--- src/rtl/cache_pkg.sv ---
`timescale 1ns/1ps
`default_nettype none
// ============================================================================
// Module   : cache_pkg
// Brief    : Shared types and address-field helpers for the 4-set,
//            4-word-per-line direct-mapped data cache and its refill logic.
// Revision : 1.0 - initial release
// ============================================================================
package cache_pkg;

  typedef enum logic [1:0] {
    IDLE  = 2'd0,
    FETCH = 2'd1,
    FILL  = 2'd2
  } refill_state_t;

  localparam int LINE_WORDS = 4;
  localparam int OFFSET_W   = 2;
  localparam int SET_W      = 2;
  localparam int TAG_W      = 26;

  // Word offset within a line: bits [3:2]
  function automatic logic [OFFSET_W-1:0] addr_offset(input logic [31:0] a);
    return a[3:2];
  endfunction

  // Set index: bits [5:4]
  function automatic logic [SET_W-1:0] addr_set(input logic [31:0] a);
    return a[5:4];
  endfunction

  // Tag: bits [31:6]
  function automatic logic [TAG_W-1:0] addr_tag(input logic [31:0] a);
    return a[31:6];
  endfunction

endpackage
`default_nettype wire

--- src/rtl/cache_refill_ctrl_if.sv ---
`timescale 1ns/1ps
`default_nettype none
// ============================================================================
// Module   : cache_refill_ctrl_if
// Brief    : Pipeline, cache-line and data-memory signals of the refill
//            controller. "master" is the controller side, "slave" is the
//            pipeline/cache/memory side.
// Revision : 1.0 - initial release
// ============================================================================
interface cache_refill_ctrl_if #(
  parameter int DATA_WIDTH = 32,
  parameter int ADDR_WIDTH = 32
);
  logic                  req_valid;
  logic [ADDR_WIDTH-1:0] req_addr;
  logic                  cache_hit;
  logic                  stall;
  logic [ADDR_WIDTH-1:0] cache_addr;
  logic                  line_we;
  logic [DATA_WIDTH-1:0] line_d0;
  logic [DATA_WIDTH-1:0] line_d1;
  logic [DATA_WIDTH-1:0] line_d2;
  logic [DATA_WIDTH-1:0] line_d3;
  logic                  mem_req;
  logic [ADDR_WIDTH-1:0] mem_addr;
  logic                  mem_ack;
  logic [DATA_WIDTH-1:0] mem_rdata;
  logic [31:0]           miss_count;

  modport master (
    input  req_valid, req_addr, cache_hit, mem_ack, mem_rdata,
    output stall, cache_addr, line_we, line_d0, line_d1, line_d2, line_d3,
           mem_req, mem_addr, miss_count
  );

  modport slave (
    output req_valid, req_addr, cache_hit, mem_ack, mem_rdata,
    input  stall, cache_addr, line_we, line_d0, line_d1, line_d2, line_d3,
           mem_req, mem_addr, miss_count
  );
endinterface
`default_nettype wire

--- src/rtl/cache_refill_ctrl.sv ---
`timescale 1ns/1ps
`default_nettype none
// ============================================================================
// Module   : cache_refill_ctrl
// Brief    : Load-miss handler. Stalls the pipeline on a miss, fetches the
//            four words of the line in order 0..3 over a req/ack handshake,
//            writes the whole line into the cache in one FILL cycle, then
//            lets the replayed access hit.
// Revision : 1.0 - initial release
// ============================================================================
module cache_refill_ctrl
  import cache_pkg::*;
#(
  parameter int DATA_WIDTH = 32,
  parameter int ADDR_WIDTH = 32
) (
  input  wire logic            clk,
  input  wire logic            rst_n,
  cache_refill_ctrl_if.master  bus
);

  refill_state_t         state_q, state_d;
  logic [OFFSET_W-1:0]   word_idx_q, word_idx_d;
  logic [ADDR_WIDTH-1:0] miss_addr_q, miss_addr_d;
  logic [DATA_WIDTH-1:0] line_buf_q [LINE_WORDS];
  logic [DATA_WIDTH-1:0] line_buf_d [LINE_WORDS];
  logic [31:0]           miss_count_q, miss_count_d;

  localparam logic [OFFSET_W-1:0] LAST_WORD = OFFSET_W'(LINE_WORDS - 1);

  // State register and datapath flops; reset discards any partial line
  always_ff @(posedge clk) begin
    if (!rst_n) begin
      state_q      <= IDLE;
      word_idx_q   <= '0;
      miss_addr_q  <= '0;
      miss_count_q <= '0;
      for (int i = 0; i < LINE_WORDS; i++) begin
        line_buf_q[i] <= '0;
      end
    end else begin
      state_q      <= state_d;
      word_idx_q   <= word_idx_d;
      miss_addr_q  <= miss_addr_d;
      miss_count_q <= miss_count_d;
      line_buf_q   <= line_buf_d;
    end
  end

  // Next-state and output decode; memory address is zero outside FETCH
  always_comb begin
    state_d        = state_q;
    word_idx_d     = word_idx_q;
    miss_addr_d    = miss_addr_q;
    miss_count_d   = miss_count_q;
    line_buf_d     = line_buf_q;
    bus.mem_req    = 1'b0;
    bus.mem_addr   = '0;
    bus.line_we    = 1'b0;
    bus.cache_addr = miss_addr_q;

    unique case (state_q)
      IDLE: begin
        bus.cache_addr = bus.req_addr;
        if (bus.req_valid && !bus.cache_hit) begin
          miss_addr_d = bus.req_addr;
          word_idx_d  = '0;
          state_d     = FETCH;
        end
      end
      FETCH: begin
        bus.mem_req  = 1'b1;
        bus.mem_addr = {miss_addr_q[ADDR_WIDTH-1:4], word_idx_q, 2'b00};
        if (bus.mem_ack) begin
          line_buf_d[word_idx_q] = bus.mem_rdata;
          word_idx_d             = word_idx_q + 1'b1;
          if (word_idx_q == LAST_WORD) begin
            state_d = FILL;
          end
        end
      end
      FILL: begin
        bus.line_we = 1'b1;
        state_d     = IDLE;
        if (miss_count_q != '1) begin
          miss_count_d = miss_count_q + 32'd1;
        end
      end
      default: begin
        state_d = IDLE;
      end
    endcase
  end

  assign bus.stall      = rst_n && ((state_q != IDLE) || (bus.req_valid && !bus.cache_hit));
  assign bus.line_d0    = line_buf_q[0];
  assign bus.line_d1    = line_buf_q[1];
  assign bus.line_d2    = line_buf_q[2];
  assign bus.line_d3    = line_buf_q[3];
  assign bus.miss_count = miss_count_q;

endmodule
`default_nettype wire

--- src/flat_wrapper.sv ---
// flat-port wrapper written by rule: the top's interface ports become plain ports
module cache_refill_ctrl_flat import cache_pkg::*;
#(
  parameter int DATA_WIDTH = 32,
  parameter int ADDR_WIDTH = 32
)
  (clk, rst_n, bus_req_valid, bus_req_addr, bus_cache_hit, bus_mem_ack, bus_mem_rdata, bus_stall, bus_cache_addr, bus_line_we, bus_line_d0, bus_line_d1, bus_line_d2, bus_line_d3, bus_mem_req, bus_mem_addr, bus_miss_count);
  cache_refill_ctrl_if #(.DATA_WIDTH(DATA_WIDTH), .ADDR_WIDTH(ADDR_WIDTH)) bus_i ();
  input  wire logic clk;
  input  wire logic rst_n;
  input wire logic [$bits(bus_i.req_valid)-1:0] bus_req_valid;
  input wire logic [$bits(bus_i.req_addr)-1:0] bus_req_addr;
  input wire logic [$bits(bus_i.cache_hit)-1:0] bus_cache_hit;
  input wire logic [$bits(bus_i.mem_ack)-1:0] bus_mem_ack;
  input wire logic [$bits(bus_i.mem_rdata)-1:0] bus_mem_rdata;
  output wire logic [$bits(bus_i.stall)-1:0] bus_stall;
  output wire logic [$bits(bus_i.cache_addr)-1:0] bus_cache_addr;
  output wire logic [$bits(bus_i.line_we)-1:0] bus_line_we;
  output wire logic [$bits(bus_i.line_d0)-1:0] bus_line_d0;
  output wire logic [$bits(bus_i.line_d1)-1:0] bus_line_d1;
  output wire logic [$bits(bus_i.line_d2)-1:0] bus_line_d2;
  output wire logic [$bits(bus_i.line_d3)-1:0] bus_line_d3;
  output wire logic [$bits(bus_i.mem_req)-1:0] bus_mem_req;
  output wire logic [$bits(bus_i.mem_addr)-1:0] bus_mem_addr;
  output wire logic [$bits(bus_i.miss_count)-1:0] bus_miss_count;
  assign bus_i.req_valid = bus_req_valid;
  assign bus_i.req_addr = bus_req_addr;
  assign bus_i.cache_hit = bus_cache_hit;
  assign bus_i.mem_ack = bus_mem_ack;
  assign bus_i.mem_rdata = bus_mem_rdata;
  assign bus_stall = bus_i.stall;
  assign bus_cache_addr = bus_i.cache_addr;
  assign bus_line_we = bus_i.line_we;
  assign bus_line_d0 = bus_i.line_d0;
  assign bus_line_d1 = bus_i.line_d1;
  assign bus_line_d2 = bus_i.line_d2;
  assign bus_line_d3 = bus_i.line_d3;
  assign bus_mem_req = bus_i.mem_req;
  assign bus_mem_addr = bus_i.mem_addr;
  assign bus_miss_count = bus_i.miss_count;
  cache_refill_ctrl #(.DATA_WIDTH(DATA_WIDTH), .ADDR_WIDTH(ADDR_WIDTH)) u_core (.clk(clk), .rst_n(rst_n), .bus(bus_i));
endmodule
--- config.mk ---
export PLATFORM = ihp-sg13g2
export DESIGN_NAME = cache_refill_ctrl_flat
export DESIGN_NICKNAME = d
export VERILOG_FILES = /design/src/rtl/cache_pkg.sv /design/src/rtl/cache_refill_ctrl_if.sv /design/src/rtl/cache_refill_ctrl.sv /design/src/flat_wrapper.sv
export SDC_FILE = /design/constraint.sdc
export NUM_CORES = 1
export LEC_CHECK = 0
export ABC_AREA = 1
export BUFFER_PORTS_ARGS = -buffer_cell sg13g2_buf_4
export CORE_MARGIN = 20
export CORE_UTILIZATION = 48
export CTS_BUF_LIST = sg13g2_buf_8
export CTS_CLUSTER_SIZE = 5
export DETAILED_ROUTE_END_ITERATION = 8
export PLACE_DENSITY = 0.79
export SLEW_MARGIN = 5
export SYNTH_ARGS = -nofsm -noshare
export SYNTH_HDL_FRONTEND = slang
export SYNTH_SLANG_ARGS = --single-unit
--- constraint.sdc ---
create_clock -name clk -period 1.7 [get_ports clk]
set_input_delay 0.085 -clock clk [delete_from_list [all_inputs] [get_ports clk]]
set_output_delay 0.085 -clock clk [all_outputs]
set_load 0.02 [all_outputs]
==> results of run 1 <==
[cell usage in the layout (no fill, tap or decap)]
cell,n
buf_4,298
o21ai_1,207
inv_1,200
tiehi,196
dfrbpq_1,194
a21oi_1,173
buf_1,129
nand2_1,75
dlygate4sd3_1,64
buf_8,59
nor2_1,57
a21oi_2,19
nand2_2,15
buf_2,15
nand4_1,10
nor2_2,7
nor2b_1,6
nand3_1,5
nor2b_2,4
xor2_1,4
xnor2_1,4
nor3_1,3
buf_16,3
nor3_2,2
and2_1,2
tielo,2
dfrbpq_2,2
inv_2,1
inv_8,1
[worst reg2reg max path, stage delays in order, from the launching register on]
cell	delay (ns)
dfrbpq_1	0.19
nand2_2	0.08
nor2b_2	0.09
buf_1	0.09
buf_2	0.07
buf_1	0.07
buf_1	0.08
buf_1	0.07
buf_1	0.06
buf_1	0.06
buf_1	0.07
buf_1	0.07
buf_1	0.07
buf_1	0.06
buf_1	0.06
buf_1	0.06
buf_1	0.07
buf_1	0.06
buf_1	0.06
buf_1	0.08
a21oi_2	0.07
nor2_2	0.05
[worst max path at each step]
stage / start / end / slack (ns) / cells past startpoint
final: u_core.bus.miss_count[0] / u_core.bus.miss_count[3] / -0.05 / 21
after floorplan: u_core.bus.miss_count[0] / u_core.bus.miss_count[21] / 0.03 / 13
after global placement: u_core.bus.miss_count[1] / u_core.bus.miss_count[29] / 0.06 / 13
after CTS: u_core.bus.miss_count[1] / u_core.bus.miss_count[10] / 0.007 / 13
after global routing: u_core.bus.miss_count[0] / u_core.bus.miss_count[3] / -0.23 / 21
after detailed placement: u_core.bus.miss_count[1] / u_core.bus.miss_count[15] / 0.006 / 12
[layer usage]
| metal | GRT usage | up-vias | wire, µm |
|---|---|---|---|
| Metal3 | 0.1668 | 244 | 18770 |
| Metal2 | 0.2807 | 4218 | 23520 |
| Metal1 | - | 4771 | - |
| Metal4 | 0.003357 | 2 | 1724 |
| Metal5 | 0 | - | 8 |
[cells in the mapped netlist]
master | count | area [µm²]
a21oi_1 | 192 | 1742
and2_1 | 2 | 18.14
buf_1 | 71 | 515.3
buf_2 | 2 | 18.14
buf_4 | 2 | 29.03
buf_8 | 2 | 47.17
dfrbpq_1 | 196 | 9602
inv_1 | 197 | 1072
inv_2 | 1 | 7.258
nand2_1 | 88 | 638.7
nand2_2 | 2 | 21.77
nand3_1 | 5 | 45.36
nand4_1 | 10 | 108.9
nor2_1 | 63 | 457.2
nor2_2 | 1 | 10.89
nor2b_1 | 9 | 81.65
nor2b_2 | 1 | 12.70
nor3_1 | 3 | 27.22
nor3_2 | 2 | 32.66
o21ai_1 | 207 | 1878
tiehi | 1 | 7.258
tielo | 1 | 7.258
xnor2_1 | 4 | 58.06
xor2_1 | 4 | 58.06
[where the power goes]
group | internal [mW] | switching [mW]
combinational | 1.06 | 1.56
clock | 2.12 | 1.30
sequential | 7.00 | 0.138
total | 10.2 | 3.00
[stage by stage]
step	area, µm²	worst slack, ns	util
2_1_floorplan	17920	0.02517	-
3_3_place_gp	22550	0.05861	0.6726
3_5_place_dp	22550	0.006447	0.6726
4_1_cts	24780	0.007215	0.7389
5_1_grt	25500	-0.2325	0.7606
6_report	25500	-0.05251	0.7606
[flip-flops by register name (all words and copies together), names as in the netlist]
| signal | flops |
|---|---|
| u_core.state_q | 2 |
| u_core.bus.line_d1 | 32 |
| u_core.bus.line_d3 | 32 |
| u_core.bus.miss_count | 32 |
| u_core.bus.line_d2 | 32 |
| u_core.word_idx_q | 2 |
| u_core.bus.line_d0 | 32 |
| u_core.miss_addr_q | 32 |
[cell type report]
type	instances	area, µm²
sequential	196	9605
fill	1345	8029
timing repair buffer	519	6815
multi-input combinational	593	5374
tie	198	1437
clock buffer	49	1156
inverter	198	1092
clock inverter	4	21.77
[logic make-up (layout without fill, tap and decap cells)]
logic type	after synthesis	after routing	synth area share
buffers and inverters	275	770	0.1024
other	2	198	0.0008799
xor gates and xnor gates	8	8	0.007039
DFF	196	196	0.5821
AOI/OAI and AO/OA	399	399	0.2194
and+or+nand+nor	186	186	0.08821
[repair_timing]
item,in CTS,in global routing
setup buffers,0,35
endpoints found under the hold margin,127,0
cloned,0,0
hold buffers,64,0
gates resized for setup,1,81
setup endpoints to repair,2,50
pin swaps,0,16
==> impl_metrics.ini, run 1 <==
[worst_setup_path]
crit_top_cell = buf_1
cpMaxStageDelayCell = dfrbpq_1
start_kind = flip-flop
r2r-start = u_core.bus.miss_count[0]
path_cells = nand2_2 > nor2b_2 > buf_1 > buf_2 > buf_1 > buf_1 > buf_1 > buf_1 > buf_1 > buf_1 > buf_1 > buf_1 > buf_1 > buf_1 > buf_1 > buf_1 > buf_1 > buf_1 > buf_1 > a21oi_2 > nor2_2
cp-end-kind = flip-flop
rrSetupSlack_ns = -0.05
critical_path_required_ns = 1.89
max_stage_delay_ns = 0.19
rr_worst_depth = 21
critical_path.top_delay_family = buffers and inverters
crit_arrival_ns = 1.94
path_max_fanout = 4
criticalPathCategory = flip-flop to flip-flop
critPathBufInv = 17
r2r_end = u_core.bus.miss_count[3]

[routing]
wl_per_cell_um = 25.05
drc_errors = 0
drtIter0Drc = 551
vias = 9235
drtAntennaViolNets = 0
wl_um = 44020
drt-vias-per-instance = 5.256
firstDrtPassIters = 5

[die]
rows = 48
dieHeight_um = 225.4
io_pins = 296
die_w_um = 225.4
core-area_um2 = 33530
n_tap_cell = 0
dieArea_um2 = 50800
initial_core_util = 0.4920

[power]
power_leakage_nw = 741.2
finalPower_mw = 13.18
ir_worst_vdd_v = 0.007886
cellPowerDensity_nw_per_um2 = 517.0

[synthesis]
synth_warnings = 1
synth_seq_area_share = 0.5821
synth_area_um2 = 16500
synth_cells = 1066
ys_ff_latch = 196
synth_cell_types = 24
synth.avg_cell_area_um2 = 15.48

[global_routing]
antenna_found_initial = 0
grt_max_degree = 17
grt_pass1_wl_um = 64500
grt_overflow = 0
grt_pass1_vias = 8953
track_usage = 0.1095

[sta]
clock.fmax_mhz = 570.6
worst_pin_slew_ns = 0.2759
rsz0062_at_grt = true
setup_viol = 23
finalCritPeriodShare = 1.031
period_needed_ns = 1.753
fin_tns_setup_ns = -0.4962
setup_ws_ns = -0.05251
relSlewSlack = 0.8900
final_max_slew_viol_count = 0
drv_fanout = 1
whs_ns = 0.04456
clock-skew-final_ns = 0.009731
hold_viol_final = 0

[flow_run]
maxCapViolCount = 0

[cts]
clockBufferDepth = 3
path_clk_slew_ns = 0.03
numCtsBuffers = 49
cts.sinks = 196
ctsRootBufferMaster = buf_8
insertion_delay_ns = 0.31
cts_tree = done
cts-htree-levels = 5

[placed_design]
port_buffers = 293
hpwl_um = 32710
routabilityCongestion = 0.5861
numPlacedInstances = 1606

[cells_and_area]
diodes = 0
area.growth.synth_to_final_pct = 54.59
nets = 1824
final_cells = 1757
drive_gt1_frac = 0.2425

[status]
violations = fanout limit, setup timing
status = finished with violations

[hold_path]
hold_class = input pin to flip-flop
hold-path-endpoint = u_core.word_idx_q[1]
whs_path_depth = 3
worstHoldStart = rst_n
Power figures use the tool's default switching activity.
==> run 2, diff against run 1 <==
--- a/config.mk
+++ b/config.mk
@@ -7,6 +7,7 @@
 export LEC_CHECK = 0
 export ABC_AREA = 1
 export BUFFER_PORTS_ARGS = -buffer_cell sg13g2_buf_4
+export CAP_MARGIN = 20
 export CORE_MARGIN = 20
 export CORE_UTILIZATION = 48
 export CTS_BUF_LIST = sg13g2_buf_8
==> constraint.sdc (replaced) <==
create_clock -name clk -period 1.7 [get_ports clk]
set_input_delay 0.085 -clock clk [delete_from_list [all_inputs] [get_ports clk]]
set_output_delay 0.085 -clock clk [all_outputs]
set_load 0.005 [all_outputs]
==> run 2 against run 1 <==
Against the previous run:
- the run still ends with fanout limit, setup timing unresolved
- flip-flop and latch count stayed put
- global-route usage hardly changed
- hold slack improved by 0.040 ns
- cell count down 0.68%
- sequential power about the same
- power down 2.1%
- utilization decreased by 1.0 points
- critical path depth decreased by 8
- critical path type unchanged
- critical endpoint is now u_core.bus.miss_count[20]
- highest routed layer unchanged
==> impl_metrics.ini, run 2 (same netlist as run 1, synthesis figures left out) <==
[status]
status = finished with violations
violations = fanout limit, setup timing

[placed_design]
port_buffers = 293
hpwl_um = 32230
routabilityCongestion = 0.5869
dp_slack_ns = -0.0006802

[sta]
hold_viol_final = 0
drv_fanout = 1
period_needed_ns = 1.796
clock-skew-final_ns = 0.01003
rsz0062_at_grt = true
clock.fmax_mhz = 556.7
setup_ws_ns = -0.09614
relSlewSlack = 0.8909
worst_pin_slew_ns = 0.2737
setup_viol = 31
final_max_slew_viol_count = 0
finalCritPeriodShare = 1.057

[cells_and_area]
multi_input_area_um2 = 5276
drive_gt1_frac = 0.2298
final_core_util = 0.7503
fillCellCount = 1388
nets = 1812
diodes = 0
final_cell_mix = 293 x buf_4, 207 x o21ai_1, 201 x inv_1
layout_commonest_cell = buf_4
final-seq-area_um2 = 9607
area.growth.synth_to_final_pct = 52.50

[global_routing]
grt_pass1_wl_um = 64690
track_usage = 0.1098
antenna_found_initial = 0
grt_pass1_vias = 8974
grt_max_degree = 17
grt_overflow = 0

[cts]
clockBufferDepth = 3
ctsRootBufferMaster = buf_8
path_clk_slew_ns = 0.03
cts.sinks = 196
cts_tree = done
numCtsBuffers = 49
insertion_delay_ns = 0.31
cts-htree-levels = 5

[hold_path]
hold_class = input pin to flip-flop

[worst_setup_path]
criticalPathCategory = flip-flop to flip-flop
start_kind = flip-flop
crit_arrival_ns = 1.98
cp-end-kind = flip-flop
critical_path_required_ns = 1.88
path_max_fanout = 6

[die]
io_pins = 296
die_w_um = 225.4
core-area_um2 = 33530
n_tap_cell = 0
rows = 48
dieArea_um2 = 50800
initial_core_util = 0.4920
dieHeight_um = 225.4

[power]
ir_worst_vdd_v = 0.009188
finalPower_mw = 12.91
cellPowerDensity_nw_per_um2 = 513.0
power_leakage_nw = 748.4

[routing]
vias = 9172
drtAntennaViolNets = 0
drtIter0Drc = 546
drt-vias-per-instance = 5.256
wl_um = 43400
firstDrtPassIters = 5
drc_errors = 0
wl_per_cell_um = 24.87

[flow_run]
maxCapViolCount = 0
run 2: where the power goes:
group	switching (mW)	internal, mW
Combinational	1.28	1.05
Sequential	0.135	7.00
Clock	1.32	2.12
run 2: timing repair:
action                     CTS  global route
setup buffers                0            20
pin swaps                    0            17
setup endpoints to repair    3            49
hold endpoints to repair   127             1
hold buffers                65             1
gates resized for setup      4            44
run 2: final cells by class:
cell class / count / share of cell area
clock buffers: 49 / 0.04594
clock inverters: 4 / 0.0008655
inverters: 198 / 0.04306
multi-input cells: 593 / 0.2097
flip-flops and latches: 196 / 0.3819
tie cells: 198 / 0.05712
repair buffers: 507 / 0.2614
run 2: worst paths after layout:
| kind | depth (start not counted) | end | slack, ns | from |
|---|---|---|---|---|
| hold reg to reg | 2 | u_core.bus.line_d2[10] | 0.29 | u_core.bus.line_d2[10] |
| hold / removal | 4 | u_core.state_q[0] | 0.09 | bus_mem_ack |
| setup / recovery | 13 | u_core.bus.miss_count[20] | -0.1 | u_core.bus.miss_count[0] |
| setup reg to reg | 13 | u_core.bus.miss_count[20] | -0.1 | u_core.bus.miss_count[0] |
run 2: worst max-delay path: stages (launching register included):
cell,delay [ns]
dfrbpq_2,0.19
nand2_2,0.07
nor2b_2,0.08
nand4_1,0.11
buf_2,0.13
nor3_2,0.13
nand4_1,0.21
nor3_2,0.15
nand4_1,0.18
buf_2,0.14
buf_8,0.09
nand3_1,0.05
nand2_1,0.08
a21oi_2,0.07
run 2: layer usage:
metal	global-route usage	wire [µm]	up-vias
Metal1	-	-	4742
Metal2	0.2806	23100	4157
Metal3	0.1671	18490	271
Metal4	0.004389	1787	2
Metal5	0	19	-
run 2: through the flow:
stage	instance area, µm²	hold WS (ns)	cells	setup TNS [ns]
finish	25160	0.08501	1745	-1.978
global route	25160	0.07634	1745	-5.274
CTS	24760	0.0004858	1724	0
detailed placement	22510	0.2809	1606	-0.0006802
global placement	22510	0.2778	1606	0
floorplan	17920	0.2258	1262	0
==> run 3, diff against run 2 <==
==> constraint.sdc (replaced) <==
create_clock -name clk -period 1.7 [get_ports clk]
set_input_delay 0.255 -clock clk [delete_from_list [all_inputs] [get_ports clk]]
set_output_delay 0.255 -clock clk [all_outputs]
set_load 0.005 [all_outputs]
==> run 3 against run 2 <==
Against the previous run:
- the run still ends with fanout limit, setup timing unresolved
- utilization decreased by 3.1 points
- hold slack improved by 0.062 ns
- count of clock-buffer cells in the layout unchanged
- critical endpoint is now u_core.bus.miss_count[1]
- fmax increased by 3.5%
- sequential power about the same
- via count decreased by 5.6%
==> impl_metrics.ini, run 3 (same netlist as run 1, synthesis figures left out) <==
[status]
status = finished with violations
violations = fanout limit, setup timing

[sta]
rsz0062_at_grt = true
setup_ws_ns = -0.03597
hold_viol_final = 0
fin_tns_setup_ns = -0.3219
drv_fanout = 1
finalCritPeriodShare = 1.021
clock-skew-final_ns = 0.01239
setup_viol = 18
relSlewSlack = 0.8713
final_max_slew_viol_count = 0
worst_pin_slew_ns = 0.3227
whs_ns = 0.1475
clock.fmax_mhz = 576.0
period_needed_ns = 1.736

[die]
die_w_um = 225.4
core-area_um2 = 33530
initial_core_util = 0.4920
io_pins = 296
rows = 48
dieArea_um2 = 50800
dieHeight_um = 225.4
n_tap_cell = 0

[global_routing]
grt_max_degree = 17
grt_overflow = 0
track_usage = 0.1036
grt_pass1_vias = 8569
grt_pass1_wl_um = 61030
antenna_found_initial = 0

[cts]
cts_tree = done
cts.sinks = 196
cts_hold_buffers = 0
ctsRootBufferMaster = buf_8
numCtsBuffers = 49
cts-htree-levels = 5
path_clk_slew_ns = 0.03
insertion_delay_ns = 0.31
clockBufferDepth = 3

[placed_design]
dp_slack_ns = -0.002271
place_area_um2 = 22620
hpwl_um = 32740
numPlacedInstances = 1607
routabilityCongestion = 0.5850
port_buffers = 293

[cells_and_area]
final_cells = 1674
layout_commonest_cell = buf_4
fillCellCount = 1583
diodes = 0
area.growth.synth_to_final_pct = 46.11
final_cell_mix = 307 x buf_4, 207 x o21ai_1, 201 x inv_1
final_core_util = 0.7188
fin_area_um2 = 24100
nets = 1741
drive_gt1_frac = 0.2431

[power]
cellPowerDensity_nw_per_um2 = 528.4
power_leakage_nw = 766.8
ir_worst_vdd_v = 0.01009
finalPower_mw = 12.74

[worst_setup_path]
critical_path_required_ns = 1.88
criticalPathCategory = flip-flop to flip-flop
start_kind = flip-flop
path_max_fanout = 8
cp-end-kind = flip-flop
crit_arrival_ns = 1.92

[routing]
vias = 8662
drc_errors = 0
wl_um = 40730
drt-vias-per-instance = 5.174
wl_per_cell_um = 24.33
drtAntennaViolNets = 0
drtIter0Drc = 394
firstDrtPassIters = 5

[flow_run]
maxCapViolCount = 0

[hold_path]
hold_class = input pin to flip-flop
run 3: what timing repair did:
| action | 4_1_cts | 5_1_grt |
|---|---|---|
| setup buffers | 1 | 13 |
| pin swaps | 0 | 12 |
| gates resized for setup | 3 | 39 |
| setup endpoints to repair | 14 | 66 |
run 3: routing by layer:
layer / vias up / GRT usage / routed length (µm) / part of all wire
Metal3: 181 / 0.1639 / 18210 / 0.45
Metal5: - / 0 / 14 / 0.00034
Metal2: 3883 / 0.2600 / 21630 / 0.53
Metal1: 4596 / - / - / -
Metal4: 2 / 0.0009467 / 878 / 0.022
run 3: worst paths after layout:
path                             from                        to  slack [ns]  cells after the start
max          u_core.bus.miss_count[1]  u_core.bus.miss_count[1]       -0.04                     13
min                  bus_req_addr[19]    u_core.miss_addr_q[19]        0.15                      3
max reg2reg  u_core.bus.miss_count[1]  u_core.bus.miss_count[1]       -0.04                     13
min reg2reg     u_core.bus.line_d1[9]     u_core.bus.line_d1[9]        0.29                      2
run 3: layout make-up:
type	count	area, µm²	share of cell area
Clock buffer	49	1156	0.04795
Clock inverter	4	21.77	0.0009033
Inverter	198	1080	0.04479
Multi-Input combinational cell	593	5251	0.2179
Sequential cell	196	9605	0.3985
Tie cell	198	1437	0.05962
Timing Repair Buffer	436	5552	0.2304
run 3: where the power goes:
part | internal [mW] | switching (mW)
Combinational | 0.973 | 1.22
Sequential | 7.00 | 0.130
Clock | 2.12 | 1.29
Total | 10.1 | 2.64
run 3: worst max-delay path, stage by stage (launching register included):
cell	delay (ns)
dfrbpq_1	0.20
nand2_2	0.06
nor2b_2	0.08
nand4_1	0.11
buf_2	0.12
nor3_2	0.10
nand4_1	0.18
nor3_2	0.15
nand4_1	0.18
nand2_2	0.11
buf_8	0.11
buf_16	0.07
o21ai_1	0.07
nor2_1	0.07
